[src/rtl/axis_bram_player_pkg.sv]
// ============================================================================
// Module  : axis_bram_player_pkg
// Brief   : Shared FSM encoding and read-pipeline constants for the player.
// Revision: 1.0 - initial release
// ============================================================================
`default_nettype none

package axis_bram_player_pkg;

  typedef enum logic [1:0] {
    ST_IDLE  = 2'd0,
    ST_RUN   = 2'd1,
    ST_DRAIN = 2'd2,
    ST_DONE  = 2'd3
  } state_t;

  localparam int unsigned C_BRAM_RD_LATENCY = 1;

  // Skid depth needed to absorb every word still in flight when the sink stalls.
  localparam logic [2:0] C_CREDIT_LIMIT = 3'(C_BRAM_RD_LATENCY + 1);

endpackage

`default_nettype wire

[src/rtl/bram_read_skid.sv]
// ============================================================================
// Module  : bram_read_skid
// Brief   : 2-entry register FIFO; output is taken straight from the head reg.
// Revision: 1.0 - initial release
// ============================================================================
`default_nettype none

module bram_read_skid #(
  parameter int WIDTH = 32
) (
  input  logic             clk,
  input  logic             rst_n,
  input  logic [WIDTH-1:0] in_data,
  input  logic             in_valid,
  output logic [WIDTH-1:0] out_data,
  output logic             out_valid,
  input  logic             out_ready,
  output logic [1:0]       count
);

  logic [WIDTH-1:0] r_head;
  logic [WIDTH-1:0] r_tail;
  logic [1:0]       r_count;
  logic             w_pop;

  assign w_pop = (r_count != 2'd0) && out_ready;

  // Upstream credit accounting guarantees no push ever lands on a full FIFO.
  always_ff @(posedge clk or negedge rst_n) begin
    if (!rst_n) begin
      r_head  <= '0;
      r_tail  <= '0;
      r_count <= 2'd0;
    end else begin
      case ({in_valid, w_pop})
        2'b01: begin
          r_head  <= r_tail;
          r_count <= r_count - 2'd1;
        end
        2'b10: begin
          if (r_count == 2'd0) r_head <= in_data;
          else                 r_tail <= in_data;
          r_count <= r_count + 2'd1;
        end
        2'b11: begin
          if (r_count == 2'd1) begin
            r_head <= in_data;
          end else begin
            r_head <= r_tail;
            r_tail <= in_data;
          end
        end
        default: ;
      endcase
    end
  end

  assign out_data  = r_head;
  assign out_valid = (r_count != 2'd0);
  assign count     = r_count;

endmodule

`default_nettype wire

[src/rtl/axis_bram_player.sv]
// ============================================================================
// Module  : axis_bram_player
// Brief   : Streams a preloaded BRAM table out on AXI4-Stream, one-shot or looped.
// Revision: 1.0 - initial release
// ============================================================================
`default_nettype none

module axis_bram_player
  import axis_bram_player_pkg::*;
#(
  parameter int AXIS_TDATA_WIDTH = 32,
  parameter int BRAM_ADDR_WIDTH  = 10,
  parameter int CONTINUOUS       = 0
) (
  input  logic                        aclk,
  input  logic                        aresetn,
  input  logic                        cfg_enable,
  input  logic [BRAM_ADDR_WIDTH:0]    cfg_length,
  output logic [BRAM_ADDR_WIDTH-1:0]  sts_addr,
  output logic                        sts_done,
  output logic [AXIS_TDATA_WIDTH-1:0] m_axis_tdata,
  output logic                        m_axis_tvalid,
  output logic                        m_axis_tlast,
  input  logic                        m_axis_tready,
  output logic                        bram_porta_clk,
  output logic                        bram_porta_rst,
  output logic [BRAM_ADDR_WIDTH-1:0]  bram_porta_addr,
  input  logic [AXIS_TDATA_WIDTH-1:0] bram_porta_rddata
);

  localparam int C_SKID_W = AXIS_TDATA_WIDTH + BRAM_ADDR_WIDTH + 1;

  state_t                      r_state;
  state_t                      w_state_next;
  logic [BRAM_ADDR_WIDTH-1:0]  r_addr;
  logic [BRAM_ADDR_WIDTH-1:0]  r_last_addr;
  logic [BRAM_ADDR_WIDTH-1:0]  r_rd_addr;
  logic [BRAM_ADDR_WIDTH-1:0]  r_sts_addr;
  logic                        r_rd_valid;
  logic                        r_rd_last;
  logic                        r_pass_done;
  logic [BRAM_ADDR_WIDTH:0]    w_len_m1;
  logic                        w_is_last;
  logic                        w_issue;
  logic                        w_pop;
  logic                        w_empty;
  logic [1:0]                  w_count;
  logic [2:0]                  w_occupancy;
  logic [C_SKID_W-1:0]         w_skid_in;
  logic [C_SKID_W-1:0]         w_skid_out;
  logic                        w_skid_valid;

  assign w_pop       = w_skid_valid & m_axis_tready;
  // Occupancy net of the word leaving this cycle keeps the stream bubble-free.
  assign w_occupancy = {1'b0, w_count} - {2'b00, w_pop} + {2'b00, r_rd_valid};
  assign w_is_last   = (r_addr == r_last_addr);
  assign w_issue     = (r_state == ST_RUN) && cfg_enable && (w_occupancy < C_CREDIT_LIMIT);
  assign w_empty     = (w_count == 2'd0) && !r_rd_valid;
  assign w_len_m1    = cfg_length - (BRAM_ADDR_WIDTH + 1)'(1);

  always_comb begin
    w_state_next = r_state;
    case (r_state)
      ST_IDLE:  if (cfg_enable && (cfg_length != '0)) w_state_next = ST_RUN;
      ST_RUN: begin
        if (!cfg_enable)                                      w_state_next = ST_DRAIN;
        else if (w_issue && w_is_last && (CONTINUOUS == 0))   w_state_next = ST_DRAIN;
      end
      ST_DRAIN: if (w_empty) w_state_next = r_pass_done ? ST_DONE : ST_IDLE;
      ST_DONE:  if (!cfg_enable) w_state_next = ST_IDLE;
      default:  w_state_next = ST_IDLE;
    endcase
  end

  always_ff @(posedge aclk or negedge aresetn) begin
    if (!aresetn) begin
      r_state     <= ST_IDLE;
      r_addr      <= '0;
      r_last_addr <= '0;
      r_rd_addr   <= '0;
      r_rd_valid  <= 1'b0;
      r_rd_last   <= 1'b0;
      r_pass_done <= 1'b0;
      r_sts_addr  <= '0;
    end else begin
      r_state    <= w_state_next;
      r_rd_valid <= w_issue;
      if ((r_state == ST_IDLE) && (w_state_next == ST_RUN)) begin
        r_addr      <= '0;
        r_last_addr <= w_len_m1[BRAM_ADDR_WIDTH-1:0];
        r_pass_done <= 1'b0;
      end
      // The BRAM samples r_addr on this edge; its data is pushed one edge later.
      if (w_issue) begin
        r_rd_addr <= r_addr;
        r_rd_last <= w_is_last;
        r_addr    <= (w_is_last && (CONTINUOUS != 0)) ? '0 : r_addr + BRAM_ADDR_WIDTH'(1);
        if (w_is_last && (CONTINUOUS == 0)) r_pass_done <= 1'b1;
      end
      if (w_pop) r_sts_addr <= w_skid_out[C_SKID_W-1 -: BRAM_ADDR_WIDTH];
    end
  end

  assign w_skid_in = {r_rd_addr, r_rd_last, bram_porta_rddata};

  bram_read_skid #(
    .WIDTH (C_SKID_W)
  ) u_skid (
    .clk       (aclk),
    .rst_n     (aresetn),
    .in_data   (w_skid_in),
    .in_valid  (r_rd_valid),
    .out_data  (w_skid_out),
    .out_valid (w_skid_valid),
    .out_ready (m_axis_tready),
    .count     (w_count)
  );

  assign m_axis_tdata    = w_skid_out[AXIS_TDATA_WIDTH-1:0];
  assign m_axis_tvalid   = w_skid_valid;
  assign m_axis_tlast    = w_skid_valid & w_skid_out[AXIS_TDATA_WIDTH];
  assign sts_addr        = r_sts_addr;
  assign sts_done        = (r_state == ST_DONE);
  assign bram_porta_clk  = aclk;
  assign bram_porta_rst  = ~aresetn;
  assign bram_porta_addr = r_addr;

endmodule

`default_nettype wire

[config.mk]
export PLATFORM = ihp-sg13g2
export DESIGN_NAME = axis_bram_player
export DESIGN_NICKNAME = d
export VERILOG_FILES = /design/src/rtl/axis_bram_player_pkg.sv /design/src/rtl/bram_read_skid.sv /design/src/rtl/axis_bram_player.sv
export SDC_FILE = /design/constraint.sdc
export NUM_CORES = 1
export LEC_CHECK = 0
export ABC_CLOCK_PERIOD_IN_PS = 1200
export BUFFER_PORTS_ARGS = -buffer_cell sg13g2_buf_2
export CAP_MARGIN = 20
export CORE_AREA = 18 18 187 190
export CTS_BUF_LIST = sg13g2_buf_8
export DETAILED_ROUTE_END_ITERATION = 7
export DIE_AREA = 0 0 205 208
export PLACE_DENSITY_LB_ADDON = 0.12
export SETUP_SLACK_MARGIN = 0.3
export SLEW_MARGIN = 20
export SYNTH_ARGS = -nofsm -noshare
export SYNTH_HDL_FRONTEND = slang
export SYNTH_SLANG_ARGS = --single-unit
[constraint.sdc]
create_clock -name aclk -period 1.2 [get_ports aclk]
set_clock_uncertainty 0.05 [all_clocks]
set_input_delay 0.12 -clock aclk [delete_from_list [all_inputs] [get_ports aclk]]
set_output_delay 0.12 -clock aclk [all_outputs]
set_load 0.01 [all_outputs]
== Word level (Yosys, flattened, before mapping) ==
Index checks and enable logic that the tools add are counted.
Cells by class
  add/subtract/negate cells: 6
  equality and inequality tests: 12
  bitwise logic cells: 3
  reduce and logical (&&, ||, !) cells: 18
  mux-type cells: 19
  magnitude comparators: 1
Operators with widths (number)
  43-bit two-way mux: 4
  43-bit one-hot mux with 3 select lines: 1
  43-bit one-hot mux with 2 select lines: 1
  10-bit two-way mux: 2
  2-bit two-way mux: 6
  11-bit nonzero test: 1
  10-bit by 1-bit adder with 10-bit output (second input constant): 1
  10-bit == test: 1
  10-bit by 1-bit subtractor with 10-bit output (second input constant): 1
  2-bit by 1-bit == test with 1-bit output (second input constant): 4
  2-bit == test (second input constant): 4
  2-bit one-hot mux with 4 select lines: 1
  2-bit nonzero test: 4
  1-bit logical AND: 7
  2-bit logical NOT: 2
  2-bit inequality test (second input constant): 2
  2-bit one-hot mux with 2 select lines: 1
  3-bit by 1-bit adder with 3-bit output: 1
  3-bit by 2-bit less-than comparator with 1-bit output (second input constant): 1
  1-bit two-way mux: 3
  3-bit AND reduction: 1
  3-bit nonzero test: 1
  2-bit by 1-bit subtractor with 3-bit output: 1
  2-bit by 1-bit adder with 2-bit output (second input constant): 1
  other kinds (6): 7
Storage, ports and cells
  register bits: 133

== Logic depth before layout (Yosys ltp) ==
Gate-level depths: netlist of run 1.
  depth in word-level cells: 15
  mapped depth: 10
  gate-level depth less buffers: 6

== Hierarchy ==
A second synthesis of run 1 with hierarchy kept.
Unflattened totals
  cells, all modules: 553
  area total of the unflattened synthesis: 11416.1 µm²
By module, submodules not included
  bram_read_skid: cells each 349, instances 1, area an instance 7419.1 µm²
  axis_bram_player: cells each 204, instances 1, area an instance 3997.0 µm²

==> reports/metrics.yaml, run 1 <==
timing:
  fin_crit_ns: 1.14
  setup-tns-final_ns: 0
  hold_slack_ns: 0.0339
  fanout_violations: 1
  fmax_mhz: 880
  report.final.hold_viol_count: 0
  rsz0062_at_grt: "true"
  setup_violations: 0
  relSlewSlack_pct: 91.1
  fin_crit_sh_pct: 94.7
  final_max_slew_viol_count: 0
  tightest_slew_ns: 0.223
cells_and_area:
  multiInputGateArea_mm2: 0.00418
  n_antenna_cell: 0
  instances_no_fill: 771
  utilization_pct: 56.2
  mostFrequentLayoutCells: "mux2_1, dfrbpq_1, buf_2"
  fillers: 1429
  layout_commonest_cell: "mux2_1"
  area_delta_synth_final_pct: 42.9
  nets: 815
  ff_latch_area_mm2: 0.00654
  drive_above_1_share_pct: 33.7
placed_design:
  io_buffers: 103
  dp.cells: 628
  dp_hpwl_um: 15100
  place.gp.congestion: 0.508
power_and_ir_drop:
  p_seq_share_pct: 46.0
  leakage_nw: 957
  swShare_pct: 21.1
  clockPowerShare_pct: 24.5
  combPwrFrac_pct: 29.6
  p_per_area_mw_per_mm2: 1250
  p_int_mw: 15.9
  peakVddDrop_mv: 17.5
  p_switching_mw: 4.26
  power.total_mw: 20.2
global_route:
  grt_usage_pct: 6.93
  grt_pass1_vias: 4945
  antenna_found_initial: 0
  overflow: 0
  grt_pass1_wl_um: 33400
  grt_start_max_net_pins: 17
min_path:
  min_from: "cfg_enable"
  holdCritPathClass: "input port to flop"
  hold_end: "r_state[0]$_DFF_PN0_"
  min_path_cells: 4
critical_path:
  crit_top_cell: "a21o_1"
  critPathKind: "flop to flop"
  end_kind: "flop"
  critical_path.top_delay_family: "simple AND/OR/NAND/NOR gates"
  ff2ff_setup_slack_ns: 0.06
  start_kind: "flop"
  cp_cell_sequence: "nand3b_1 > a21o_1 > nand2b_2 > buf_8 > buf_1 > nor3_2 > a21o_1"
  cp.required_ns: 1.39
  cp_slowest_cell: "dfrbpq_1"
  r2r_cells: 7
  regToRegStartpoint: "r_state[1]$_DFF_PN0_"
  worst-path-max-fanout: 5
  worst_path_largest_cell_delay_ns: 0.17
  crit_cells: 7
  crit_buf_inv: 2
  cp.arrival_ns: 1.33
  r2r_end: "r_pass_done$_DFF_PN0_"
status:
  failed_checks: "fanout limit"
  status: "finished with violations"
detailed_routing:
  dr.pass1.iters: 4
  viasPerCell: 5.65
  drc_errors: 0
  final_antenna_net_count: 0
  vias: 4356
  drt_iter0_drc: 162
  wirelength_um: 21400
  post_drt_wl_per_cell_um: 27.8
yosys:
  synth-seq-area-share_pct: 57.8
  ys_ff_latch: 133
  syn_area_mm2: 0.0113
  synth_fp_nets: 554
  ys_types: 29
  synthCells: 507
  yosysWarnings: 1
  syn_avg_cell_area_um2: 22.2
clock_tree:
  clk_pin_slew_ns: 0.02
  clk_latency_ns: 0.36
  tritoncts: "built"
floorplan:
  nWellTaps: 0
  io_pins: 104
  die_area_mm2: 0.0426
  num_rows: 45
  die_x_um: 205
  core_mm2: 0.0287
  start_util_pct: 39.3
  fp.dieH_um: 208
flow_run:
  maxCapViolCount: 0
==> timing repair <==
action	CTS	global route
resized for setup	85	41
setup buffers	28	16
endpoints found under the setup margin	140	143
hold buffers	42	0
pin swaps	18	9
hold endpoints to repair	74	0
==> synth_stat cells, drive strengths merged <==
cell type | n | area, um^2
a21oi | 9 | 81.6
xor2 | 12 | 174
or3 | 3 | 38.1
o21ai | 27 | 245
or2 | 3 | 27.2
and2 | 4 | 36.3
nor2b | 6 | 54.4
nor2 | 10 | 72.6
a21o | 3 | 38.1
dfrbpq | 133 | 6520
nand3b | 3 | 38.1
nor3 | 7 | 70.8
nand3 | 12 | 109
buf | 62 | 575
nor4 | 2 | 21.8
mux2 | 142 | 2580
a221oi | 2 | 29.0
nand2b | 4 | 36.3
xnor2 | 9 | 131
a22oi | 6 | 65.1
nand2 | 28 | 207
inv | 17 | 94.3
nand4 | 3 | 32.7
==> worst reg2reg max path: stages, from the launching register on <==
cell	delay [ns]
dfrbpq_1	0.17
nand3b_1	0.14
a21o_1	0.13
nand2b_2	0.12
buf_8	0.10
buf_1	0.08
nor3_2	0.13
a21o_1	0.11
==> sequential cells by signal, indices dropped and copies added, names as in the netlist <==
signal           cells
r_state              2
u_skid.r_tail       43
u_skid.count         2
r_rd_addr           10
r_pass_done          1
r_rd_last            1
u_skid.out_data     43
r_last_addr         10
sts_addr            10
bram_porta_addr     10
r_rd_valid           1
==> metrics by stage <==
stage,setup WS [ns],area [um^2]
2_1_floorplan,0.0938,11400
3_3_place_gp,0.0248,12600
3_5_place_dp,-0.00241,12600
4_1_cts,0.0378,15500
5_1_grt,-0.0346,16100
6_report,0.0638,16100
==> metal layers <==
metal   vias up  global-route usage [%]  share of wire, %  wire (um)
Metal1     2362                       -                 -          -
Metal4        0                       0              0.83        178
Metal3       25                    11.1                45       9590
Metal2     1969                    17.4                54      11700
Metal5        -                       0                 0          0
==> kinds of logic after synthesis <==
group,share of synthesized area [%]
mux,22.9
flops,57.8
simple gates,6.60
buf+inv,5.94
compound gates,4.07
xor+xnor,2.70
==> cell type report <==
type,instances,share of cell area [%]
flip-flops and latches,133,40.6
multi-input cells,295,26.0
repair buffers,268,24.4
clock buffers,53,8.17
inverters,17,0.676
clock inverters,5,0.169
==> power by group through the flow <==
stage	Clock [mW]	Sequential [mW]	Combinational, mW
floorplan	0.0218	9.09	3.43
global placement	0.0284	9.27	4.42
detailed placement	0.0284	9.30	4.47
CTS	4.79	9.29	5.34
global route	5.22	9.43	6.43
finish	4.93	9.28	5.96
==> worst max path at each step <==
stage / startpoint / end
after floorplan: u_skid.count[0]$_DFFE_PN0P_ / r_rd_addr[7]$_DFFE_PN0P_
after global placement: cfg_enable / r_state[1]$_DFF_PN0_
after detailed placement: cfg_enable / r_state[1]$_DFF_PN0_
after CTS: r_state[1]$_DFF_PN0_ / r_state[1]$_DFF_PN0_
after global routing: r_state[0]$_DFF_PN0_ / r_state[1]$_DFF_PN0_
final: r_state[1]$_DFF_PN0_ / r_pass_done$_DFF_PN0_
No activity file was read; power rests on OpenSTA's default activity.
==> inputs of run 2 (changes only) <==
--- a/config.mk
+++ b/config.mk
@@ -6,15 +6,16 @@
 export NUM_CORES = 1
 export LEC_CHECK = 0
 export ABC_CLOCK_PERIOD_IN_PS = 1200
-export BUFFER_PORTS_ARGS = -buffer_cell sg13g2_buf_2
+export BUFFER_PORTS_ARGS = -buffer_cell sg13g2_buf_1
 export CAP_MARGIN = 20
-export CORE_AREA = 18 18 187 190
+export CORE_AREA = 18 18 188 191
 export CTS_BUF_LIST = sg13g2_buf_8
 export DETAILED_ROUTE_END_ITERATION = 7
-export DIE_AREA = 0 0 205 208
+export DIE_AREA = 0 0 206 209
 export PLACE_DENSITY_LB_ADDON = 0.12
 export SETUP_SLACK_MARGIN = 0.3
 export SLEW_MARGIN = 20
 export SYNTH_ARGS = -nofsm -noshare
 export SYNTH_HDL_FRONTEND = slang
+export SYNTH_HIERARCHICAL = 1
 export SYNTH_SLANG_ARGS = --single-unit
==> run 2 against run 1 <==
Net effect: the run ends with fanout limit, setup timing unresolved; area after synthesis up 1.3%; critical path type unchanged; highest routed layer unchanged; setup slack worse by 0.095 ns; register-to-register slack got worse by 0.095 ns; power decreased by 10%; non-clock buffer count rose by 33.
==> reports/metrics.yaml, run 2 <==
clock_tree:
  tritoncts: "built"  # unchanged
  clk_pin_slew_ns: 0.03  # was 0.02 ns
  clk_latency_ns: 0.37  # was 0.36 ns
global_route:
  grt_usage_pct: 7.34  # was 6.93%
  grt_start_max_net_pins: 17  # unchanged
  grt_pass1_wl_um: 36200  # was 33400 um
  antenna_found_initial: 0  # unchanged
  grt_pass1_vias: 5392  # was 4945
  overflow: 0  # unchanged
detailed_routing:
  viasPerCell: 5.64  # was 5.65
  post_drt_wl_per_cell_um: 25.8  # was 27.8 um
  vias: 4960  # was 4356
  final_antenna_net_count: 0  # unchanged
  drc_errors: 0  # unchanged
  drt_iter0_drc: 201  # was 162
  wirelength_um: 22700  # was 21400 um
  dr.pass1.iters: 4  # unchanged
floorplan:
  die_area_mm2: 0.0431  # was 0.0426 mm^2
  die_x_um: 206  # was 205 um
  nWellTaps: 0  # unchanged
  fp.dieH_um: 209  # was 208 um
  core_mm2: 0.0288  # was 0.0287 mm^2
  start_util_pct: 39.6  # was 39.3%
  io_pins: 104  # unchanged
  num_rows: 45  # unchanged
timing:
  report.final.hold_viol_count: 0  # unchanged
  setup-tns-final_ns: -0.255  # was 0 ns
  relSlewSlack_pct: 90.7  # was 91.1%
  layout_setup_ws_ns: -0.0313  # was 0.0638 ns
  setup_violations: 13  # was 0
  fanout_violations: 1  # unchanged
  fin_crit_ns: 1.23  # was 1.14 ns
  fin_crit_sh_pct: 103  # was 94.7%
  rsz0062_at_grt: "true"  # unchanged
  fmax_mhz: 812  # was 880 MHz
  final_max_slew_viol_count: 0  # unchanged
  tightest_slew_ns: 0.232  # was 0.223 ns
yosys:
  syn_area_mm2: 0.0114  # was 0.0113 mm^2
  synth_fp_nets: 600  # was 554
  synthCells: 553  # was 507
  ys_ff_latch: 133  # unchanged
  synth-seq-area-share_pct: 57.1  # was 57.8%
  synth.largest_area_cell: "dfrbpq_1"  # unchanged
  synth_most_common_cell: "dfrbpq_1"  # was mux2_1
  synth_top_area_share_pct: 57.1  # was 57.8%
  netlist_top_cells_area: "dfrbpq_1, mux2_1, a221oi_1"  # was dfrbpq_1, mux2_1, buf_1
  ys_types: 37  # was 29
  yosysWarnings: 4  # was 1
  synth_flop_cell: "dfrbpq_1"  # unchanged
  syn_avg_cell_area_um2: 20.6  # was 22.2 um^2
  netlist_top_cells_count: "dfrbpq_1, inv_1, mux2_1, nor3_1, a221oi_1"  # was mux2_1, dfrbpq_1, buf_1, nand2_1, o21ai_1
placed_design:
  dp.cells: 741  # was 628
  dpl_worst_slack_ns: -0.0517  # was -0.00241 ns
  io_buffers: 103  # unchanged
  place.gp.congestion: 0.502  # was 0.508
  dp_hpwl_um: 16300  # was 15100 um
critical_path:
  cp.arrival_ns: 1.43  # was 1.33 ns
  cp_cell_sequence: "or2_2 > buf_4 > and2_1 > a21oi_1 > nand2_2 > inv_4 > mux2_1 > a21o_1"  # was nand3b_1 > a21o_1 > nand2b_2 > buf_8 > buf_1 > nor3_2 > a21o_1
  worst_path_largest_cell_delay_ns: 0.19  # was 0.17 ns
  worst-path-max-fanout: 6  # was 5
  start_kind: "flop"  # unchanged
  critPathKind: "flop to flop"  # unchanged
  critPathLaunch: "u_skid/count[0]$_DFFE_PN0P_"  # was r_state[1]$_DFF_PN0_
  cp.required_ns: 1.40  # was 1.39 ns
  regToRegStartpoint: "u_skid/count[0]$_DFFE_PN0P_"  # was r_state[1]$_DFF_PN0_
  cp_slowest_cell: "dfrbpq_2"  # was dfrbpq_1
  r2r_end: "bram_porta_addr[8]$_DFFE_PN0P_"  # was r_pass_done$_DFF_PN0_
  r2r_cells: 8  # was 7
  ff2ff_setup_slack_ns: -0.03  # was 0.06 ns
  end_kind: "flop"  # unchanged
flow_run:
  maxCapViolCount: 0  # unchanged
min_path:
  holdCritPathClass: "input port to flop"  # unchanged
  min_path_cells: 4  # unchanged
  min_from: "cfg_enable"  # unchanged
  hold_end: "r_state[0]$_DFF_PN0_"  # unchanged
cells_and_area:
  n_antenna_cell: 0  # unchanged
  nets: 923  # was 815
  area_delta_synth_final_pct: 39.3  # was 42.9%
  instances_no_fill: 880  # was 771
  layout_commonest_cell: "buf_1"  # was mux2_1
  fillers: 1533  # was 1429
  drive_above_1_share_pct: 22.8  # was 33.7%
  mostFrequentLayoutCells: "buf_1, dfrbpq_1, buf_8"  # was mux2_1, dfrbpq_1, buf_2
status:
  failed_checks: "fanout limit, setup timing"  # was fanout limit
  status: "finished with violations"  # unchanged
power_and_ir_drop:
  peakVddDrop_mv: 29.9  # was 17.5 mV
  leakage_nw: 949  # was 957 nW
  power.total_mw: 18.1  # was 20.2 mW
  p_per_area_mw_per_mm2: 1140  # was 1250 mW/mm^2
==> run 2: cell count changes after synthesis, sizes merged, moves of 8 or more <==
cell    before  now
inv         17   94
nand2       28   19
nor2        10    2
a221oi       2   44
nor3         7   48
buf         62   33
mux2       142   66
o21ai       27   19
==> run 2: worst max-delay path, delay by kind of cell, from the launching register on <==
| family | cells | cell delay, ns |
|---|---|---|
| muxes | 1 | 0.16 |
| buffers and inverters | 2 | 0.16 |
| DFF | 1 | 0.19 |
| and+or+nand+nor | 3 | 0.37 |
| AOI/OAI and AO/OA | 2 | 0.20 |
==> run 2: worst max-delay path by stage <==
stage	slack, ns	to	cells after the start
detailed placement	-0.05	bram_porta_addr[8]$_DFFE_PN0P_	7
floorplan	-0.03	bram_porta_addr[6]$_DFFE_PN0P_	7
global route	-0.11	r_rd_addr[2]$_DFFE_PN0P_	7
CTS	-0.04	r_rd_addr[2]$_DFFE_PN0P_	7
global placement	-0.04	bram_porta_addr[6]$_DFFE_PN0P_	7
finish	-0.03	bram_porta_addr[8]$_DFFE_PN0P_	8
==> run 2: metal layers <==
metal	routed length, um	global-route usage (%)	vias to the layer above
Metal3	10200	12.0	51
Metal2	12200	17.9	2235
Metal4	276	0	0
Metal5	0	0	-
Metal1	-	-	2674
==> run 2: logic make-up (layout without fill, tap and decap cells) <==
group	Yosys count	in the layout	share of synthesized area, %
flip-flops	133	133	57.1
buffers and inverters	127	454	10.7
XOR/XNOR	19	19	2.42
AND/OR/NAND/NOR	124	124	10.2
multiplexers	66	66	10.5
AO/OA/AOI/OAI	84	84	9.12
==> run 2: layout make-up <==
| class | count | area (um^2) | area share (%) |
|---|---|---|---|
| Sequential cell | 133 | 6540 | 41.1 |
| Inverter | 94 | 524 | 3.30 |
| Clock buffer | 53 | 1250 | 7.86 |
| Timing Repair Buffer | 301 | 3820 | 24.0 |
| Multi-Input combinational cell | 293 | 3740 | 23.5 |
| Clock inverter | 6 | 32.7 | 0.205 |
==> run 2: stage by stage <==
stage / hold WS, ns / cell area [um^2] / utilization [%]
after floorplan: 0.138 / 11500 / -
after global placement: 0.138 / 12600 / 43.7
after detailed placement: 0.138 / 12600 / 43.7
after CTS: -0.00506 / 15800 / 54.8
after global routing: 0.00959 / 15900 / 55.2
final: 0.0272 / 15900 / 55.2
==> run 2: where the power goes <==
part	switching, mW	total (mW)	internal (mW)
Sequential	0.578	8.88	8.31
Clock	1.50	4.74	3.24
Combinational	1.90	4.52	2.61
==> run 2: timing repair <==
item / in CTS / in global routing
endpoints found under the setup margin: 144 / 156
hold endpoints to repair: 70 / 0
hold buffers: 38 / 0
setup buffers: 39 / 4
pin swaps: 18 / 5
gates resized for setup: 140 / 19
==> inputs of run 3 (changes only) <==
--- a/config.mk
+++ b/config.mk
@@ -13,6 +13,7 @@
 export DETAILED_ROUTE_END_ITERATION = 7
 export DIE_AREA = 0 0 206 209
 export PLACE_DENSITY_LB_ADDON = 0.12
+export REMOVE_ABC_BUFFERS = 1
 export SETUP_SLACK_MARGIN = 0.3
 export SLEW_MARGIN = 20
 export SYNTH_ARGS = -nofsm -noshare
==> run 3 against run 2 <==
Net effect: the flow finishes with violations (fanout limit); critical path depth decreased by 1; design area increased by 1.2%; maximum frequency up 2.6%; register-to-register slack gained 0.03 ns; global-route usage fell by 0.19 points; sequential power barely moved; sequential cell count unchanged.
==> reports/metrics.yaml, run 3 (synthesized netlist as in run 2, its figures left out) <==
timing:
  report.final.hold_viol_count: 0  # unchanged
  fanout_violations: 1  # unchanged
  fmax_mhz: 834  # was 812 MHz
  relSlewSlack_pct: 90.6  # was 90.7%
  tightest_slew_ns: 0.235  # was 0.232 ns
  rsz0062_at_grt: "true"  # unchanged
  setup_violations: 0  # was 13
  fin_crit_sh_pct: 100  # was 103%
  layout_setup_ws_ns: 0.000347  # was -0.0313 ns
  final_max_slew_viol_count: 0  # unchanged
  fin_crit_ns: 1.20  # was 1.23 ns
critical_path:
  cp.required_ns: 1.39  # was 1.40 ns
  ff2ff_setup_slack_ns: 0.0003  # was -0.03 ns
  critPathKind: "flop to flop"  # unchanged
  end_kind: "flop"  # unchanged
  worst-path-max-fanout: 7  # was 6
  start_kind: "flop"  # unchanged
  cp.arrival_ns: 1.39  # was 1.43 ns
cells_and_area:
  mostFrequentLayoutCells: "buf_1, dfrbpq_1, inv_1"  # was buf_1, dfrbpq_1, buf_8
  fin_area_mm2: 0.0161  # was 0.0159 mm^2
  drive_above_1_share_pct: 22.6  # was 22.8%
  n_antenna_cell: 0  # unchanged
  nets: 916  # was 923
  area_delta_synth_final_pct: 40.9  # was 39.3%
  layout_commonest_cell: "buf_1"  # unchanged
detailed_routing:
  drc_errors: 0  # unchanged
  dr.pass1.iters: 4  # unchanged
  post_drt_wl_per_cell_um: 26.1  # was 25.8 um
  viasPerCell: 5.81  # was 5.64
  final_antenna_net_count: 0  # unchanged
  dr_wl_metal3_um: 10600  # was 10200 um
  drt_iter0_drc: 254  # was 201
  vias: 5062  # was 4960
  drt-metal2-wl_um: 12000  # was 12200 um
  metal4_length_um: 153  # was 276 um
  wirelength_um: 22700  # about the same
power_and_ir_drop:
  p_per_area_mw_per_mm2: 1150  # was 1140 mW/mm^2
  peakVddDrop_mv: 25.6  # was 29.9 mV
  leakage_nw: 946  # was 949 nW
global_route:
  grt_pass1_wl_um: 36000  # was 36200 um
  grt_usage_pct: 7.15  # was 7.34%
  overflow: 0  # unchanged
  antenna_found_initial: 0  # unchanged
  grt_pass1_vias: 5483  # was 5392
  grt_start_max_net_pins: 17  # unchanged
placed_design:
  dpl_worst_slack_ns: -0.102  # was -0.0517 ns
  post_dp_cell_area_mm2: 0.0126  # about the same
  dp_hpwl_um: 16200  # was 16300 um
  io_buffers: 103  # unchanged
  place.gp.congestion: 0.496  # was 0.502
floorplan:
  start_util_pct: 39.6  # unchanged
  num_rows: 45  # unchanged
  die_area_mm2: 0.0431  # unchanged
  nWellTaps: 0  # unchanged
  core_mm2: 0.0288  # unchanged
  die_x_um: 206  # unchanged
  fp.dieH_um: 209  # unchanged
  io_pins: 104  # unchanged
status:
  failed_checks: "fanout limit"  # was fanout limit, setup timing
  status: "finished with violations"  # unchanged
clock_tree:
  tritoncts: "built"  # unchanged
  clk_pin_slew_ns: 0.03  # about the same
  clk_latency_ns: 0.36  # was 0.37 ns
flow_run:
  maxCapViolCount: 0  # unchanged
min_path:
  holdCritPathClass: "input port to flop"  # unchanged
[run 3: layout make-up]
class,count,area [um^2]
clock buffers,53,1320
clock inverters,5,27.2
fillers,1513,12700
inverters,94,519
multi-input cells,293,3750
flip-flops and latches,133,6540
repair buffers,294,3930
[run 3: where the power goes]
part	internal, mW	total (mW)	switching (mW)
registers	8.31	8.91	0.600
clock network	3.41	4.93	1.51
logic	2.66	4.62	1.96
[run 3: routing by layer]
layer | vias to the layer above | global-route usage (%) | part of all wire (%)
Metal1 | 2664 | - | -
Metal2 | 2358 | 16.8 | 53
Metal3 | 40 | 12.2 | 46
Metal4 | 0 | 0 | 0.67
Metal5 | - | 0 | 0
[run 3: worst paths after layout]
kind	startpoint	to	depth (start not counted)
hold / removal	cfg_length[6]	r_last_addr[6]$_DFFE_PN0P_	4
max in group asynchronous	aresetn	u_skid/r_tail[17]$_DFFE_PN0P_	3
setup / recovery	u_skid/count[0]$_DFFE_PN0P_	bram_porta_addr[0]$_DFFE_PN0P_	7
hold reg to reg	r_last_addr[3]$_DFFE_PN0P_	r_last_addr[3]$_DFFE_PN0P_	2
min in group asynchronous	aresetn	r_rd_addr[6]$_DFFE_PN0P_	2
setup reg to reg	u_skid/count[0]$_DFFE_PN0P_	bram_porta_addr[0]$_DFFE_PN0P_	7
[run 3: repair_timing]
action,CTS,global route
endpoints found under the setup margin,144,148
resized for setup,141,30
hold buffers,37,0
endpoints found under the hold margin,69,0
setup buffers,28,7
pin swaps,7,20
[run 3: metrics by stage]
step	utilization (%)	setup TNS, ns	total power [mW]	cells	hold slack, ns
2_1_floorplan	-	-78.30	10.8	520	0.0700
3_3_place_gp	43.8	-1.34	12.4	743	0.138
3_5_place_dp	43.8	-2.59	12.5	743	0.138
4_1_cts	55.0	-0.00832	18.4	865	0.00441
5_1_grt	55.8	-2.19	19.3	872	0.0244
6_report	55.8	0	18.5	872	0.0319
[run 3: worst max-delay path: stages (launching register included)]
cell and delay, ns:
dfrbpq_2 0.18, buf_2 0.08, nand3b_1 0.10, a221oi_1 0.18, nand2_2 0.14, buf_8 0.12, and2_2 0.10, mux2_2 0.13
